$ cat src/rtl/tdm_pkg.sv
// Shared TDM definitions: framing FSM states and default frame geometry
// used by both the transmit-side mux and the receive-side demux.
package tdm_pkg;

    localparam int unsigned N_CH_DEF = 4;
    localparam int unsigned W_DEF    = 8;

    typedef enum logic {
        IDLE    = 1'b0,
        COLLECT = 1'b1
    } state_e;

endpackage

$ cat src/rtl/tdm_demux_onehot_dec.sv
// Channel index to one-hot shadow-register write enable; the receive-side
// counterpart of the transmit channel select.
module onehot_dec #(
    parameter  int unsigned N  = 4,
    localparam int unsigned IW = $clog2(N)
) (
    input  logic [IW-1:0] idx_i,
    input  logic          stb_i,
    output logic [N-1:0]  we_c
);

    always_comb begin
        we_c = '0;
        for (int unsigned k = 0; k < N; k++) begin
            if (stb_i && (idx_i == IW'(k))) begin
                we_c[k] = 1'b1;
            end
        end
    end

endmodule

$ cat src/rtl/tdm_demux.sv
// Receive-side TDM demultiplexer: collects N_CH serial samples into a shadow
// frame and publishes it atomically. Framing-error pulse built only with TDM_DEMUX_ERR_EN.
module tdm_demux
    import tdm_pkg::*;
#(
    parameter int unsigned N_CH = N_CH_DEF,
    parameter int unsigned W    = W_DEF
) (
    input  logic              clk,
    input  logic              rst,
    input  logic              in_valid,
    input  logic              in_sof,
    input  logic [W-1:0]      in_data,
    output logic              out_valid,
    output logic [N_CH*W-1:0] out_data,
    output logic              err
);

    localparam int unsigned   CW   = $clog2(N_CH);
    localparam logic [CW-1:0] LAST = CW'(N_CH - 1);

    state_e                   state_q, state_d;
    logic [CW-1:0]            cnt_q, cnt_d;
    logic [N_CH-1:0][W-1:0]   shadow_q, shadow_d;
    logic                     wr_stb_c;
    logic [CW-1:0]            wr_idx_c;
    logic [N_CH-1:0]          we_c;
    logic                     done_c;
    logic                     out_valid_q;
    logic [N_CH*W-1:0]        out_data_q;
`ifdef TDM_DEMUX_ERR_EN
    logic                     err_d;
    logic                     err_q;
`endif

    // Framing FSM: orphans are dropped in IDLE, a sof inside COLLECT restarts the frame.
    always_comb begin
        state_d  = state_q;
        cnt_d    = cnt_q;
        wr_stb_c = 1'b0;
        wr_idx_c = '0;
        done_c   = 1'b0;
`ifdef TDM_DEMUX_ERR_EN
        err_d    = 1'b0;
`endif
        case (state_q)
            IDLE: begin
                if (in_valid) begin
                    if (in_sof) begin
                        wr_stb_c = 1'b1;
                        cnt_d    = CW'(1);
                        state_d  = COLLECT;
                    end else begin
`ifdef TDM_DEMUX_ERR_EN
                        err_d = 1'b1;
`endif
                    end
                end
            end
            COLLECT: begin
                if (in_valid) begin
                    wr_stb_c = 1'b1;
                    if (in_sof) begin
                        cnt_d = CW'(1);
`ifdef TDM_DEMUX_ERR_EN
                        err_d = 1'b1;
`endif
                    end else begin
                        wr_idx_c = cnt_q;
                        if (cnt_q == LAST) begin
                            done_c  = 1'b1;
                            cnt_d   = '0;
                            state_d = IDLE;
                        end else begin
                            cnt_d = cnt_q + CW'(1);
                        end
                    end
                end
            end
            default: state_d = IDLE;
        endcase
    end

    onehot_dec #(.N(N_CH)) u_dec (
        .idx_i (wr_idx_c),
        .stb_i (wr_stb_c),
        .we_c  (we_c)
    );

    // Next shadow frame; on completion it already includes the final sample.
    always_comb begin
        shadow_d = shadow_q;
        for (int unsigned k = 0; k < N_CH; k++) begin
            if (we_c[k]) begin
                shadow_d[k] = in_data;
            end
        end
    end

    always_ff @(posedge clk or posedge rst) begin
        if (rst) begin
            state_q     <= IDLE;
            cnt_q       <= '0;
            shadow_q    <= '0;
            out_valid_q <= 1'b0;
            out_data_q  <= '0;
        end else begin
            state_q     <= state_d;
            cnt_q       <= cnt_d;
            shadow_q    <= shadow_d;
            out_valid_q <= done_c;
            if (done_c) begin
                out_data_q <= shadow_d;
            end
        end
    end

`ifdef TDM_DEMUX_ERR_EN
    always_ff @(posedge clk or posedge rst) begin
        if (rst) begin
            err_q <= 1'b0;
        end else begin
            err_q <= err_d;
        end
    end
    assign err = err_q;
`else
    assign err = 1'b0;
`endif

    assign out_valid = out_valid_q;
    assign out_data  = out_data_q;

endmodule
$ cat config.mk
export PLATFORM = ihp-sg13g2
export DESIGN_NAME = tdm_demux
export DESIGN_NICKNAME = d
export VERILOG_FILES = /design/src/rtl/tdm_pkg.sv /design/src/rtl/tdm_demux_onehot_dec.sv /design/src/rtl/tdm_demux.sv
export SDC_FILE = /design/constraint.sdc
export NUM_CORES = 1
export LEC_CHECK = 0
export BUFFER_PORTS_ARGS = -buffer_cell sg13g2_buf_2
export CELL_PAD_IN_SITES_DETAIL_PLACEMENT = 1
export CELL_PAD_IN_SITES_GLOBAL_PLACEMENT = 1
export CORE_MARGIN = 22
export CORE_UTILIZATION = 46
export DETAILED_ROUTE_END_ITERATION = 7
export PLACE_DENSITY_LB_ADDON = 0.1
export SYNTH_ARGS = -nofsm -noshare
export SYNTH_HDL_FRONTEND = slang
export SYNTH_SLANG_ARGS = --single-unit
$ cat constraint.sdc
create_clock -name clk -period 2.3 [get_ports clk]
set_input_delay 0.575 -clock clk [delete_from_list [all_inputs] [get_ports clk]]
set_output_delay 0.575 -clock clk [all_outputs]
set_load 0.02 [all_outputs]
==> flow_summary.json, run 1 <==
{
  "clk_latency_ps": 330,
  "hold_viol_final": 0,
  "dr.pass1.iters": 3,
  "yosysSeqAreaShare": 0.679,
  "required_ps": 2510,
  "grt_pass1_wl_um": 11500,
  "vias": 1362,
  "synthCells": 148,
  "routed.top_layer": "Metal4",
  "cp_max_fo": 8,
  "cp_data_arrival_time_ps": 1630,
  "path_delay_family": "buffers and inverters",
  "min_period_ps": 1420,
  "synth_area_leaders": "dfrbpq_1 68%, mux2_1 24%, buf_8 2.7%",
  "drt-metal2-wl_um": 4370,
  "clock_path_buffers": 2,
  "die-area_mm2": 0.0199,
  "critPathKind": "input port to flop",
  "cts_resized": 0,
  "dpl.hpwl_um": 5700,
  "first_iter_violations": 63,
  "rsz0062_at_grt": "false",
  "status": "finished, violations left",
  "grt_pass1_vias": 1561,
  "yosys_warnings": 1,
  "seq_area_mm2": 0.00294,
  "critPathMostFrequentCell": "buf_2",
  "fillCellCount": 521,
  "wl_um": 7450,
  "gp_congestion": 0.491,
  "synth-seq-cells": 60,
  "start_util": 0.475,
  "critPathCaptureType": "flop",
  "wl_metal3_um": 3040,
  "track_usage": 0.0556,
  "leakagePower_nw": 268,
  "drc": 0,
  "yosysUniqueCellTypes": 20,
  "dp_cells": 203,
  "layout-drive-gt1-share": 0.299,
  "cts_root_buf": "buf_4",
  "setup_viol": 0,
  "cpPeakStageDelay_ps": 210,
  "synth_nets": 160,
  "path_buf_inv": 3,
  "globalRouteOverflowTotal": 0,
  "hp-class": "flop to flop",
  "io_pins": 46,
  "post-cts-setup-buffer-count": 0,
  "drv_slew": 0,
  "worst_pin_slew_ps": 273,
  "final_cell_mix": "60 x dfrbpq_1, 57 x mux2_1, 46 x buf_2",
  "final_cells": 224,
  "drt-wirelength-per-cell_um": 33.2,
  "layout_commonest_cell": "dfrbpq_1",
  "cp_cell_sequence": "buf_2 > nand3b_1 > nor2_2 > buf_1 > buf_2 > mux2_1",
  "numPortBuffers": 44,
  "nWellTaps": 0,
  "numCtsBuffers": 17,
  "fin_worst_skew_ps": 1.53,
  "synth_top_area_cell": "dfrbpq_1",
  "clk_pin_slew_ps": 30,
  "vias_per_cell": 6.08,
  "fin_area_mm2": 0.00514,
  "finalNetCount": 234,
  "coreArea_mm2": 0.00912,
  "failed_checks": "fanout limit",
  "antenna_cells": 0,
  "maxCapViolCount": 0,
  "cts.htree.levels": 4,
  "cts_hold_buf": 0,
  "syn_avg_cell_area_um2": 29.3,
  "grt_max_degree": 17,
  "crit_path_start_kind": "input port",
  "synth_top_area_frac": 0.679,
  "cts_tree": "done",
  "period_share": 0.619,
  "synthesis.area_mm2": 0.00433,
  "tritoncts_num_sinks": 60,
  "peakVddDrop_mv": 2.82,
  "core.rowCount": 25,
  "multi_input_area_mm2": 0.00123,
  "power.density_mw_per_mm2": 746,
  "die_h_um": 141,
  "die_w_um": 141,
  "placed_cell_area_mm2": 0.00473,
  "clock.fmax_ghz": 0.703,
  "syn_to_final_growth_pct": 18.8,
  "critPathSlowestCell": "nor2_2",
  "grt_antenna_before_repair": 0,
  "fin_tns_setup_ps": 0,
  "ant_nets": 0,
  "wl_metal4_um": 38,
  "drv_fanout": 1,
  "slew-limit-headroom": 0.891
}
report_power, final:
part / switching [mW] / internal, mW / total [mW]
combinational: 0.366 / 0.426 / 0.792
clock: 0.284 / 0.528 / 0.812
sequential: 0.178 / 2.06 / 2.23
synthesized netlist by cell type:
cell type	instances
nand3b_1	1
a21o_1	1
buf_2	1
a22oi_1	1
nand2_1	2
nand2b_1	2
nand2_2	1
buf_1	1
tielo	1
a21oi_1	1
nor4_2	1
nor2b_1	2
dfrbpq_1	60
inv_1	4
buf_8	5
nand3_1	2
nor2_1	1
o21ai_1	2
mux2_1	57
nor2_2	2
path summary, 6_finish.rpt:
check	startpoint	endpoint	cells after the start	slack [ps]
worst max-delay path	in_sof	out_data[5]	6	880
worst max register to register	cnt_q[1]	out_data[5]	5	950
max in group asynchronous	rst	out_data[17]	5	1160
worst min-delay path	out_data[13]	out_data[13]	1	310
worst min register to register	out_data[13]	out_data[13]	1	310
min in group asynchronous	rst	shadow_q[16]	2	570
kinds of logic (layout without fill, tap and decap cells):
logic type | Yosys count | count (layout) | share of synthesized area
and+or+nand+nor | 14 | 14 | 0.0331
buffers and inverters | 11 | 87 | 0.0360
AOI/OAI and AO/OA | 5 | 5 | 0.0117
DFF | 60 | 60 | 0.679
muxes | 57 | 57 | 0.239
other | 1 | 1 | 0.00168
metal layers:
layer	up-vias	GRT usage
Metal2	634	0.149
Metal1	720	-
Metal4	0	0
Metal5	-	0
Metal3	8	0.0819
final cells by class:
class,instances,share of cell area
clock inverter,4,0.00423
tie,1,0.00141
sequential,60,0.571
inverter,4,0.00423
timing repair buffer,62,0.104
clock buffer,17,0.0762
multi-input combinational,76,0.239
sequential cells by signal (all words and copies together) (netlist names):
signal,count
out_data,32
shadow_q,24
cnt_q,2
state_q,1
out_valid,1
worst reg2reg max path, stage by stage, from the launching register on:
cell and delay, ps:
dfrbpq_1 250, nand3b_1 180, nor2_2 210, buf_1 210, buf_2 190, mux2_1 190
through the flow:
step / setup WS, ps / utilization / hold slack, ps / total power, mW
after global routing: 801 / 0.564 / 324 / 4.00
after floorplan: 465 / - / 299 / 2.72
after CTS: 867 / 0.564 / 320 / 3.88
after global placement: 601 / 0.519 / 307 / 3.01
final: 877 / 0.564 / 315 / 3.84
after detailed placement: 538 / 0.519 / 310 / 3.06
Note: power is estimated with default switching activity, not from simulation.
==> inputs of run 2 (changes only) <==
==> constraint.sdc (replaced) <==
create_clock -name clk -period 1.4 [get_ports clk]
set_input_delay 0.35 -clock clk [delete_from_list [all_inputs] [get_ports clk]]
set_output_delay 0.35 -clock clk [all_outputs]
set_load 0.02 [all_outputs]
==> run 2 against run 1 <==
  * The flow still finishes with violations (fanout limit)
  * Highest routed layer unchanged
  * Sequential power grew 65%
  * Critical path type is now flop to flop
  * Setup slack got worse by 580 ps
  * Sequential cell count unchanged
  * Critical endpoint is now out_data[25]
  * Worst hold slack lost 73 ps
  * Routed wire length fell by 0.35%
  * Clock power increased by 65%
  * Critical path depth fell by 1
  * First-iteration DRC count is 6.3% lower
  * Utilization increased by 0.90 points
==> flow_summary.json, run 2 (same netlist as run 1, synthesis figures left out) <==
{
  "grt_pass1_vias": 1638,
  "r2r_cells": 5,
  "cts.htree.levels": 4,
  "rrSetupSlack_ps": 300,
  "vias_per_cell": 6.08,
  "finalNetCount": 239,
  "clock_path_buffers": 2,
  "clock.fmax_ghz": 0.905,
  "io_pins": 46,
  "grt_antenna_before_repair": 0,
  "leakagePower_nw": 264,
  "post-cts-setup-buffer-count": 0,
  "hp-class": "input port to flop",
  "post-route-util": 0.573,
  "layout_commonest_cell": "dfrbpq_1",
  "critPathLaunch": "cnt_q[1]",
  "tritoncts_num_sinks": 60,
  "final_cell_mix": "60 x dfrbpq_1, 57 x mux2_1, 52 x buf_2",
  "critPathCaptureType": "flop",
  "hp-start": "in_data[7]",
  "largest_reg_flops": 32,
  "drv_slew": 0,
  "drc": 0,
  "min_period_ps": 1100,
  "drt-wirelength-per-cell_um": 32.4,
  "rsz0062_at_grt": "false",
  "drv_fanout": 1,
  "grt_max_degree": 17,
  "fin_tns_setup_ps": 0,
  "peakVddDrop_mv": 9.15,
  "setup_viol": 0,
  "globalRouteOverflowTotal": 0,
  "failed_checks": "fanout limit",
  "gp_congestion": 0.491,
  "cts_root_buf": "buf_4",
  "clk_pin_slew_ps": 30,
  "fin_worst_skew_ps": 2.77,
  "grt_pass1_wl_um": 11500,
  "r2r-start": "cnt_q[1]",
  "period_share": 0.789,
  "wl_um": 7420,
  "cts_hold_buf": 0,
  "slew-limit-headroom": 0.917,
  "start_util": 0.475,
  "coreArea_mm2": 0.00912,
  "first_iter_violations": 59,
  "fin_ws_ps": 295,
  "maxCapViolCount": 0,
  "power.density_mw_per_mm2": 1210,
  "core.rowCount": 25,
  "track_usage": 0.0553,
  "cts_tree": "done",
  "cts_resized": 0,
  "pre_cts_ws_ps": 109,
  "layout-drive-gt1-share": 0.332,
  "dr.pass1.iters": 4,
  "die_w_um": 141,
  "status": "finished, violations left",
  "whs_path_depth": 2,
  "cp_max_fo": 7,
  "worst_pin_slew_ps": 208,
  "die_h_um": 141,
  "crit_path_start_kind": "flop",
  "worstSetupEndpoint": "out_data[25]",
  "antenna_cells": 0,
  "vias": 1393,
  "fillCellCount": 521,
  "r2r-end": "out_data[25]",
  "syn_to_final_growth_pct": 20.7,
  "hold_viol_final": 0,
  "ant_nets": 0,
  "critPathKind": "flop to flop",
  "cp_data_arrival_time_ps": 1310,
  "dpl.hpwl_um": 5650,
  "die-area_mm2": 0.0199,
  "numPortBuffers": 44,
  "required_ps": 1610,
  "clk_latency_ps": 320,
  "numCtsBuffers": 17,
  "nWellTaps": 0
}
==> run 2: cell count changes in the layout (fill, tap and decap cells not counted), sizes merged <==
cell and delta:
buf +5
==> run 2: where the power goes <==
part / switching, mW / internal (mW)
combinational: 0.600 / 0.716
sequential: 0.289 / 3.38
clock: 0.472 / 0.866
total: 1.36 / 4.96
==> run 2: critical path, stage by stage (launching register included) <==
cell	delay, ps
dfrbpq_1	250
nand3b_1	170
nor2_2	110
buf_8	100
buf_1	150
mux2_1	200
==> run 2: per-stage QoR <==
| step | cells | hold WS (ps) | cell area, um2 | power, mW |
|---|---|---|---|---|
| 2_1_floorplan | 148 | 299 | 4330 | 4.47 |
| 3_3_place_gp | 208 | 306 | 4810 | 4.97 |
| 3_5_place_dp | 208 | 310 | 4810 | 5.04 |
| 4_1_cts | 229 | 231 | 5230 | 6.40 |
| 5_1_grt | 229 | 221 | 5230 | 6.60 |
| 6_report | 229 | 242 | 5230 | 6.32 |
==> run 2: cell type report <==
class | count | area [um2] | area share
Tie cell | 1 | 7.26 | 0.00139
Sequential cell | 60 | 2940 | 0.563
Clock inverter | 4 | 21.8 | 0.00417
Timing Repair Buffer | 67 | 613 | 0.117
Inverter | 4 | 23.6 | 0.00451
Multi-Input combinational cell | 76 | 1230 | 0.235
Clock buffer | 17 | 392 | 0.0750
==> run 2: how the worst min path moves through the flow <==
stage / end / slack (ps)
global placement: out_data[0] / 310
floorplan: out_data[20] / 300
global route: shadow_q[11] / 220
finish: shadow_q[15] / 240
CTS: shadow_q[15] / 230
detailed placement: out_data[3] / 310
==> run 2: layer usage <==
metal | track usage | up-vias | routed length, um
Metal1 | - | 728 | -
Metal2 | 0.145 | 653 | 4200
Metal5 | 0 | - | 0
Metal4 | 0 | 0 | 40
Metal3 | 0.0840 | 12 | 3180
==> inputs of run 3 (changes only) <==
--- a/config.mk
+++ b/config.mk
@@ -9,7 +9,7 @@
 export CELL_PAD_IN_SITES_DETAIL_PLACEMENT = 1
 export CELL_PAD_IN_SITES_GLOBAL_PLACEMENT = 1
 export CORE_MARGIN = 22
-export CORE_UTILIZATION = 46
+export CORE_UTILIZATION = 41
 export DETAILED_ROUTE_END_ITERATION = 7
 export PLACE_DENSITY_LB_ADDON = 0.1
 export SYNTH_ARGS = -nofsm -noshare
==> constraint.sdc (replaced) <==
create_clock -name clk -period 0.9 [get_ports clk]
set_input_delay 0.225 -clock clk [delete_from_list [all_inputs] [get_ports clk]]
set_output_delay 0.225 -clock clk [all_outputs]
set_load 0.02 [all_outputs]
==> run 3 against run 2 <==
  * Final area up 11%
  * Largest cell class unchanged
  * The flow finishes with violations (fanout limit, setup timing)
  * Largest power group unchanged
  * Highest routed layer unchanged
  * Sequential cell count unchanged
  * Clock-buffer cell count up 11
  * Combinational power up 91%
==> flow_summary.json, run 3 (same netlist as run 1, synthesis figures left out) <==
{
  "grt_antenna_before_repair": 0,
  "drv_fanout": 1,
  "nWellTaps": 0,
  "die-area_mm2": 0.0215,
  "clock_path_buffers": 2,
  "coreArea_mm2": 0.0104,
  "use_metal3": 0.0768,
  "wl_um": 7550,
  "first_iter_violations": 59,
  "tritoncts_num_sinks": 60,
  "pwr-share-seq": 0.544,
  "syn_to_final_growth_pct": 34.4,
  "grt_use_metal2": 0.133,
  "vias": 1428,
  "whs_ps": 117,
  "rsz0062_at_grt": "true",
  "largest_reg_flops": 32,
  "cp_data_arrival_time_ps": 1140,
  "fin_tns_setup_ps": -700,
  "critPathCaptureType": "flop",
  "antenna_cells": 0,
  "min_period_ps": 936,
  "layout-drive-gt1-share": 0.376,
  "peakVddDrop_mv": 13.9,
  "layout_commonest_cell": "mux2_1",
  "setup_viol": 39,
  "clk_pin_slew_ps": 30,
  "status": "finished, violations left",
  "maxCapViolCount": 0,
  "required_ps": 1110,
  "ant_nets": 0,
  "grt-busiest-layer": "Metal2",
  "critPathLaunch": "cnt_q[1]",
  "core.rowCount": 27,
  "drc": 0,
  "crit_path_start_kind": "flop",
  "hp-class": "input port to flop",
  "failed_checks": "fanout limit, setup timing",
  "dpl.hpwl_um": 5500,
  "leakagePower_nw": 325,
  "worst_pin_slew_ps": 227,
  "switching_power_mw": 2.24,
  "hp-start": "in_data[5]",
  "cts_tree": "done",
  "vias_per_cell": 5.71,
  "grt_pass1_wl_um": 11700,
  "start_util": 0.415,
  "cts.htree.levels": 4,
  "p_int_mw": 8.30,
  "fin_ws_ps": -36.3,
  "fin_area_mm2": 0.00582,
  "grt_use_metal4": 0,
  "hold_viol_final": 0,
  "track_usage": 0.0507,
  "slew-limit-headroom": 0.910,
  "power_frac_clock": 0.216,
  "critPathKind": "flop to flop",
  "die_w_um": 147,
  "numPortBuffers": 44,
  "final_cell_mix": "57 x mux2_1, 53 x dfrbpq_1, 42 x buf_2",
  "dp_cells": 216,
  "r2r-start": "cnt_q[1]",
  "switching_share": 0.212,
  "cts_root_buf": "buf_4",
  "gp_congestion": 0.524,
  "globalRouteOverflowTotal": 0,
  "comb_power_share": 0.239,
  "drt-wirelength-per-cell_um": 30.2,
  "io_pins": 46,
  "clock.fmax_ghz": 1.07,
  "placed_cell_area_mm2": 0.00502,
  "period_share": 1.04,
  "numCtsBuffers": 17,
  "die_h_um": 147,
  "clk_latency_ps": 330,
  "post-route-util": 0.558,
  "grt_pass1_vias": 1625,
  "grt_max_degree": 17,
  "final_cells": 250,
  "dr.pass1.iters": 4,
  "power.density_mw_per_mm2": 1810,
  "cp_max_fo": 4,
  "drv_slew": 0,
  "finalNetCount": 249,
  "fin_worst_skew_ps": 4.71
}
-- run 3: changes by cell type in the layout (fill, tap and decap cells not counted), sizes merged --
| cell | previous run | this run |
|---|---|---|
| buf | 84 | 105 |
-- run 3: final timing paths --
| check | end | slack [ps] | cells after the start |
|---|---|---|---|
| max | shadow_q[0] | -40 | 5 |
| min | shadow_q[5] | 120 | 2 |
| max reg2reg | shadow_q[0] | -40 | 5 |
| min reg2reg | out_data[20] | 310 | 1 |
| max in group asynchronous | out_data[16] | 470 | 3 |
| min in group asynchronous | out_data[1] | 140 | 2 |
-- run 3: metrics by stage --
stage                     total power, mW  worst slack [ps]
after global routing                 11.0             -98.7
after detailed placement             7.93              -151
after floorplan                      6.96             -98.6
after CTS                            10.3             -38.7
after global placement               7.85              -128
final                                10.5             -36.3
-- run 3: area by class of cell --
class                      instances  area [um2]
fill                             595        4610
timing repair buffer              77        1110
multi-input combinational         76        1230
sequential                        60        2950
tie                                1        7.26
inverter                           4        27.2
clock inverter                     4        21.8
clock buffer                      28         472
-- run 3: power groups by stage --
stage / sequential (mW) / clock [mW] / combinational [mW]
final: 5.73 / 2.28 / 2.52
after global placement: 5.67 / 0 / 2.19
after global routing: 5.83 / 2.45 / 2.71
after floorplan: 5.99 / 0 / 0.978
after detailed placement: 5.71 / 0 / 2.22
after CTS: 5.69 / 2.32 / 2.25
-- run 3: metal layers --
| metal | vias to the layer above | routed length, um |
|---|---|---|
| Metal2 | 664 | 4380 |
| Metal3 | 6 | 3140 |
| Metal1 | 758 | - |
| Metal5 | - | 0 |
| Metal4 | 0 | 22 |
-- run 3: worst max-delay path, cell delays in order, from the launching register on --
cell and delay, ps:
dfrbpq_2 190, buf_8 80, nand2b_1 80, o21ai_1 130, buf_2 160, mux2_1 180
-- run 3: repair_timing --
item                                    4_1_cts  5_1_grt
setup buffers                                 0        2
hold buffers                                  0        0
pin swaps                                     3        3
endpoints found under the setup margin       32       62
cloned                                        0        0
hold endpoints to repair                      0        0
gates resized for setup                       3       21
